$ cat src/rtl/bcd2bin.sv
// Multi-cycle BCD-to-binary converter using reverse double-dabble.
// One shift-and-correct iteration per clock, with a start/busy/done handshake.
module bcd2bin #(
  parameter int DIGITS    = 2,
  parameter int BIN_WIDTH = 7
) (
  input  logic                  clock,
  input  logic                  reset,
  input  logic                  start,
  input  logic [4*DIGITS-1:0]   bcd_in,
  output logic [BIN_WIDTH-1:0]  binary,
  output logic                  busy,
  output logic                  done,
  output logic                  error
);

  localparam int BCD_W  = 4 * DIGITS;
  localparam int WORK_W = BCD_W + BIN_WIDTH;
  localparam int CNT_W  = $clog2(BIN_WIDTH + 1);

  typedef enum logic {
    IDLE,
    CONVERT
  } state_t;

  state_t               state_q, state_d;
  logic [WORK_W-1:0]    work_q, work_d, work_step;
  logic [CNT_W-1:0]     count_q, count_d;
  logic                 invalid_q, invalid_d;
  logic [BIN_WIDTH-1:0] binary_d;
  logic                 busy_d, done_d, error_d;

  // True when any BCD nibble holds a non-decimal code (A..F).
  function automatic logic any_invalid(input logic [BCD_W-1:0] bcd);
    logic bad;
    bad = 1'b0;
    for (int d = 0; d < DIGITS; d++) begin
      if (bcd[4*d +: 4] > 4'd9) bad = 1'b1;
    end
    return bad;
  endfunction

  // One reverse double-dabble iteration: shift right, then pull every BCD
  // nibble that landed at 8 or above back into range by subtracting 3.
  function automatic logic [WORK_W-1:0] dabble_step(input logic [WORK_W-1:0] w);
    logic [WORK_W-1:0] s;
    logic [3:0]        nib;
    s = w >> 1;
    for (int d = 0; d < DIGITS; d++) begin
      nib = s[BIN_WIDTH + 4*d +: 4];
      if (nib >= 4'd8) s[BIN_WIDTH + 4*d +: 4] = nib - 4'd3;
    end
    return s;
  endfunction

  assign work_step = dabble_step(work_q);

  always_comb begin
    // NOTE: every target gets a default first, so no path leaves a value
    // unassigned and no latch is inferred.
    state_d   = state_q;
    work_d    = work_q;
    count_d   = count_q;
    invalid_d = invalid_q;
    binary_d  = binary;
    busy_d    = busy;
    done_d    = 1'b0;
    error_d   = error;

    case (state_q)
      IDLE: begin
        if (start) begin
          work_d    = {bcd_in, {BIN_WIDTH{1'b0}}};
          invalid_d = any_invalid(bcd_in);
          count_d   = CNT_W'(BIN_WIDTH);
          busy_d    = 1'b1;
          state_d   = CONVERT;
        end
      end

      CONVERT: begin
        work_d  = work_step;
        count_d = count_q - CNT_W'(1);
        if (count_q == CNT_W'(1)) begin
          binary_d = invalid_q ? '0 : work_step[BIN_WIDTH-1:0];
          error_d  = invalid_q;
          done_d   = 1'b1;
          busy_d   = 1'b0;
          state_d  = IDLE;
        end
      end

      default: state_d = IDLE;
    endcase
  end

  // NOTE: sequential state uses non-blocking assignments so every register
  // samples the pre-edge values, independent of statement order.
  always_ff @(posedge clock) begin
    if (reset) begin
      state_q   <= IDLE;
      work_q    <= '0;
      count_q   <= '0;
      invalid_q <= 1'b0;
      binary    <= '0;
      busy      <= 1'b0;
      done      <= 1'b0;
      error     <= 1'b0;
    end else begin
      state_q   <= state_d;
      work_q    <= work_d;
      count_q   <= count_d;
      invalid_q <= invalid_d;
      binary    <= binary_d;
      busy      <= busy_d;
      done      <= done_d;
      error     <= error_d;
    end
  end

endmodule

$ cat config.mk
export PLATFORM = ihp-sg13g2
export DESIGN_NAME = bcd2bin
export DESIGN_NICKNAME = d
export VERILOG_FILES = /design/src/rtl/bcd2bin.sv
export SDC_FILE = /design/constraint.sdc
export NUM_CORES = 1
export LEC_CHECK = 0
export ABC_AREA = 1
export BUFFER_PORTS_ARGS = -buffer_cell sg13g2_buf_2
export CAP_MARGIN = 15
export CORE_UTILIZATION = 30
export CTS_CLUSTER_SIZE = 7
export DETAILED_ROUTE_END_ITERATION = 12
export PLACE_DENSITY = 0.46
export SYNTH_ARGS = -nofsm -noshare
export SYNTH_HDL_FRONTEND = slang
export SYNTH_SLANG_ARGS = --single-unit
$ cat constraint.sdc
create_clock -name clock -period 1.44 [get_ports clock]
set_input_delay 0.144 -clock clock [delete_from_list [all_inputs] [get_ports clock]]
set_output_delay 0.144 -clock clock [all_outputs]
set_load 0.01 [all_outputs]
==> impl_metrics.ini <==
[status]
status = finished clean

[route]
route.vias.total = 1026
wire_per_inst_um = 21.2
drc_errors = 0
first_pass_iters = 4
wl_metal2_um = 2200
metal3_length_um = 2080
totalWireLength_um = 4320
drt_iter0_drc = 36
viasPerCell = 5.03
wl_metal4_um = 39
dr.max_layer_used = Metal4
drtAntennaViolNets = 0

[power]
ir_drop_uv = 5090
p_int_uw = 1400
pwr-share-clk = 0.257
comb_power_share = 0.061
p_sw_uw = 284
p_sw_frac = 0.168
power_uw = 1680
total_leakage_power_uw = 0.307
p_seq_frac = 0.682
power.density_nw_per_um2 = 580

[die]
fp.dieH_um = 124
die_area_sq_um = 15400
initial_core_util = 0.309
rows = 23
io_pins = 21
fp.dieW_um = 124
tap_cells = 0
core_region_area_sq_um = 7720

[setup_path]
worst_ep_required_time_ns = 1.53
worstSetupPathType = flop to flop
r2r_slack_ns = 0.43
r2r_end = work_q[7]$_SDFFE_PP0P_
crit_path_max_incr_delay_ns = 0.24
timing.critical_path.cells = buf_1, nor2_2, buf_1, a22oi_1, a21oi_1
arrival_ns = 1.10
crit_buf_inv = 2
cp-end-kind = flop
cpMaxStageDelayCell = dfrbpq_1
cp_max_fo = 8
crit_top_cell = buf_1
reg2reg_depth = 5
startpoint_type = flop
cp_top_family = buffers and inverters
reg2reg_from = state_q$_SDFF_PP0_

[clock_network]
postCtsSetupRepairBufs = 0
ctsHoldBuffers = 0
clk-insertion-delay-late_ns = 0.22
cts_tree = built
h-tree-depth = 3
clockBufferDepth = 2
cts_buffers = 9
numClockSinks = 29
path_clk_slew_ns = 0.04
post_cts_resized = 0
cts_root_buf = buf_4

[synth]
yosys-top-cells-area = dfrbpq_1 (60%), nand2_1 (8.2%), a21oi_1 (5.7%), o21ai_1 (5.7%), a22oi_1 (4.1%)
synthesis.area_sq_um = 2390
seq_area_frac_synth = 0.596
yosys_warnings = 1
avgSynthCellArea_sq_um = 16.7
ys_ff_latch = 29
synth_top_area_frac = 0.596
synth_top_area_cell = dfrbpq_1
synthCells = 143
synth_cell_types = 21

[final_layout]
layout-drive-gt1-share = 0.172
fin_util = 0.376
nets = 214
syn_to_final_growth_pct = 21.7
n_antenna_cell = 0

[grt]
antenna_found_initial = 0
grt_first_pass_wirelength_um = 7160
track_usage = 0.0444
grt_start_max_net_pins = 9
grt_overflow = 0
grt_pass1_vias = 1142

[timing]
rsz0062_at_grt = no
skew_ns = 0.00412
drv_fanout = 0
setup_ws_ns = 0.428
fin_setup_tns_ns = 0
drv_slew = 0
setup-violations-final = 0
worstMarginPinSlew_ns = 0.192
fin_crit_ns = 1.01
max_freq_ghz = 0.988
period_share = 0.703
slew_headroom = 0.923
hold_violations = 0

[placement]
portBuffers = 20
hpwl_um = 3350
gp_congestion = 0.501
dp_slack_ns = 0.433

[min_path]
min_from = reset
hold_depth = 2
hold_path_end = done$_SDFF_PP0_
hold_path_class = input port to flop

[run]
cap_violations = 0
[cell usage in the layout, fill, tap and decap left out]
| cell type | count |
|---|---|
| nor2_2 | 2 |
| nor3_1 | 3 |
| nand2_1 | 27 |
| dfrbpq_1 | 29 |
| inv_2 | 1 |
| nand2b_1 | 1 |
| buf_2 | 20 |
| inv_1 | 17 |
| xnor2_1 | 2 |
| a21oi_1 | 15 |
| nand2_2 | 2 |
| nor2b_1 | 2 |
| nor2_1 | 10 |
| a22oi_1 | 9 |
| nor3_2 | 1 |
| nand3_1 | 3 |
| buf_1 | 6 |
| o21ai_1 | 15 |
| or2_1 | 1 |
| buf_4 | 9 |
| tiehi | 29 |
[routing by layer]
metal,vias up,track usage
Metal2,435,0.104
Metal1,585,-
Metal4,0,0
Metal5,-,0
Metal3,6,0.0769
[cells by family (layout without fill, tap and decap cells)]
logic type / after synthesis / count (layout) / synth area share
AOI/OAI and AO/OA: 39 / 39 / 0.155
xor gates and xnor gates: 2 / 2 / 0.0122
buffers and inverters: 20 / 53 / 0.0586
DFF: 29 / 29 / 0.596
other: 1 / 29 / 0.00304
and+or+nand+nor: 52 / 52 / 0.176
[per-stage QoR]
stage,hold WS (ns),area (sq um),cells
after CTS,0.0786,2900,204
after global placement,0.279,2760,192
after floorplan,0.256,2590,171
after detailed placement,0.280,2760,192
after global routing,0.0716,2900,204
final,0.0832,2900,204
[how the worst max path moves through the flow]
stage	from	slack, ns	endpoint	cells after the start
after floorplan	state_q$_SDFF_PP0_	0.64	binary[0]$_SDFFE_PP0P_	5
after detailed placement	state_q$_SDFF_PP0_	0.43	work_q[7]$_SDFFE_PP0P_	5
after global placement	state_q$_SDFF_PP0_	0.45	work_q[7]$_SDFFE_PP0P_	5
final	state_q$_SDFF_PP0_	0.43	work_q[7]$_SDFFE_PP0P_	5
after global routing	state_q$_SDFF_PP0_	0.31	binary[2]$_SDFFE_PP0P_	4
after CTS	state_q$_SDFF_PP0_	0.42	work_q[7]$_SDFFE_PP0P_	5
[synthesized netlist by cell type (all sizes together)]
cell type,n
nor3,4
nor2,12
nor2b,2
tiehi,1
dfrbpq,29
or2,1
a21oi,15
o21ai,15
nand2,29
nand3,3
nand2b,1
buf,5
xnor2,2
inv,15
a22oi,9
[final cells by class]
cell class	count	area, sq um
flip-flops and latches	29	1420
repair buffers	26	225
inverters	15	83.5
fillers	515	4820
clock inverters	3	16.3
tie cells	29	210
multi-input cells	93	818
clock buffers	9	131
[sequential cells by signal, summed over array words and instances, names as in the netlist]
name	cells
work_q	14
binary	7
count_q	3
busy	1
done	1
error	1
invalid_q	1
state_q	1
[power groups by stage]
stage	combinational [uW]	clock, uW	sequential (uW)
CTS	104	452	1150
detailed placement	103	0	1160
finish	103	433	1150
floorplan	75.0	0	1150
global route	120	494	1150
global placement	103	0	1160
Power figures use the tool's default switching activity.
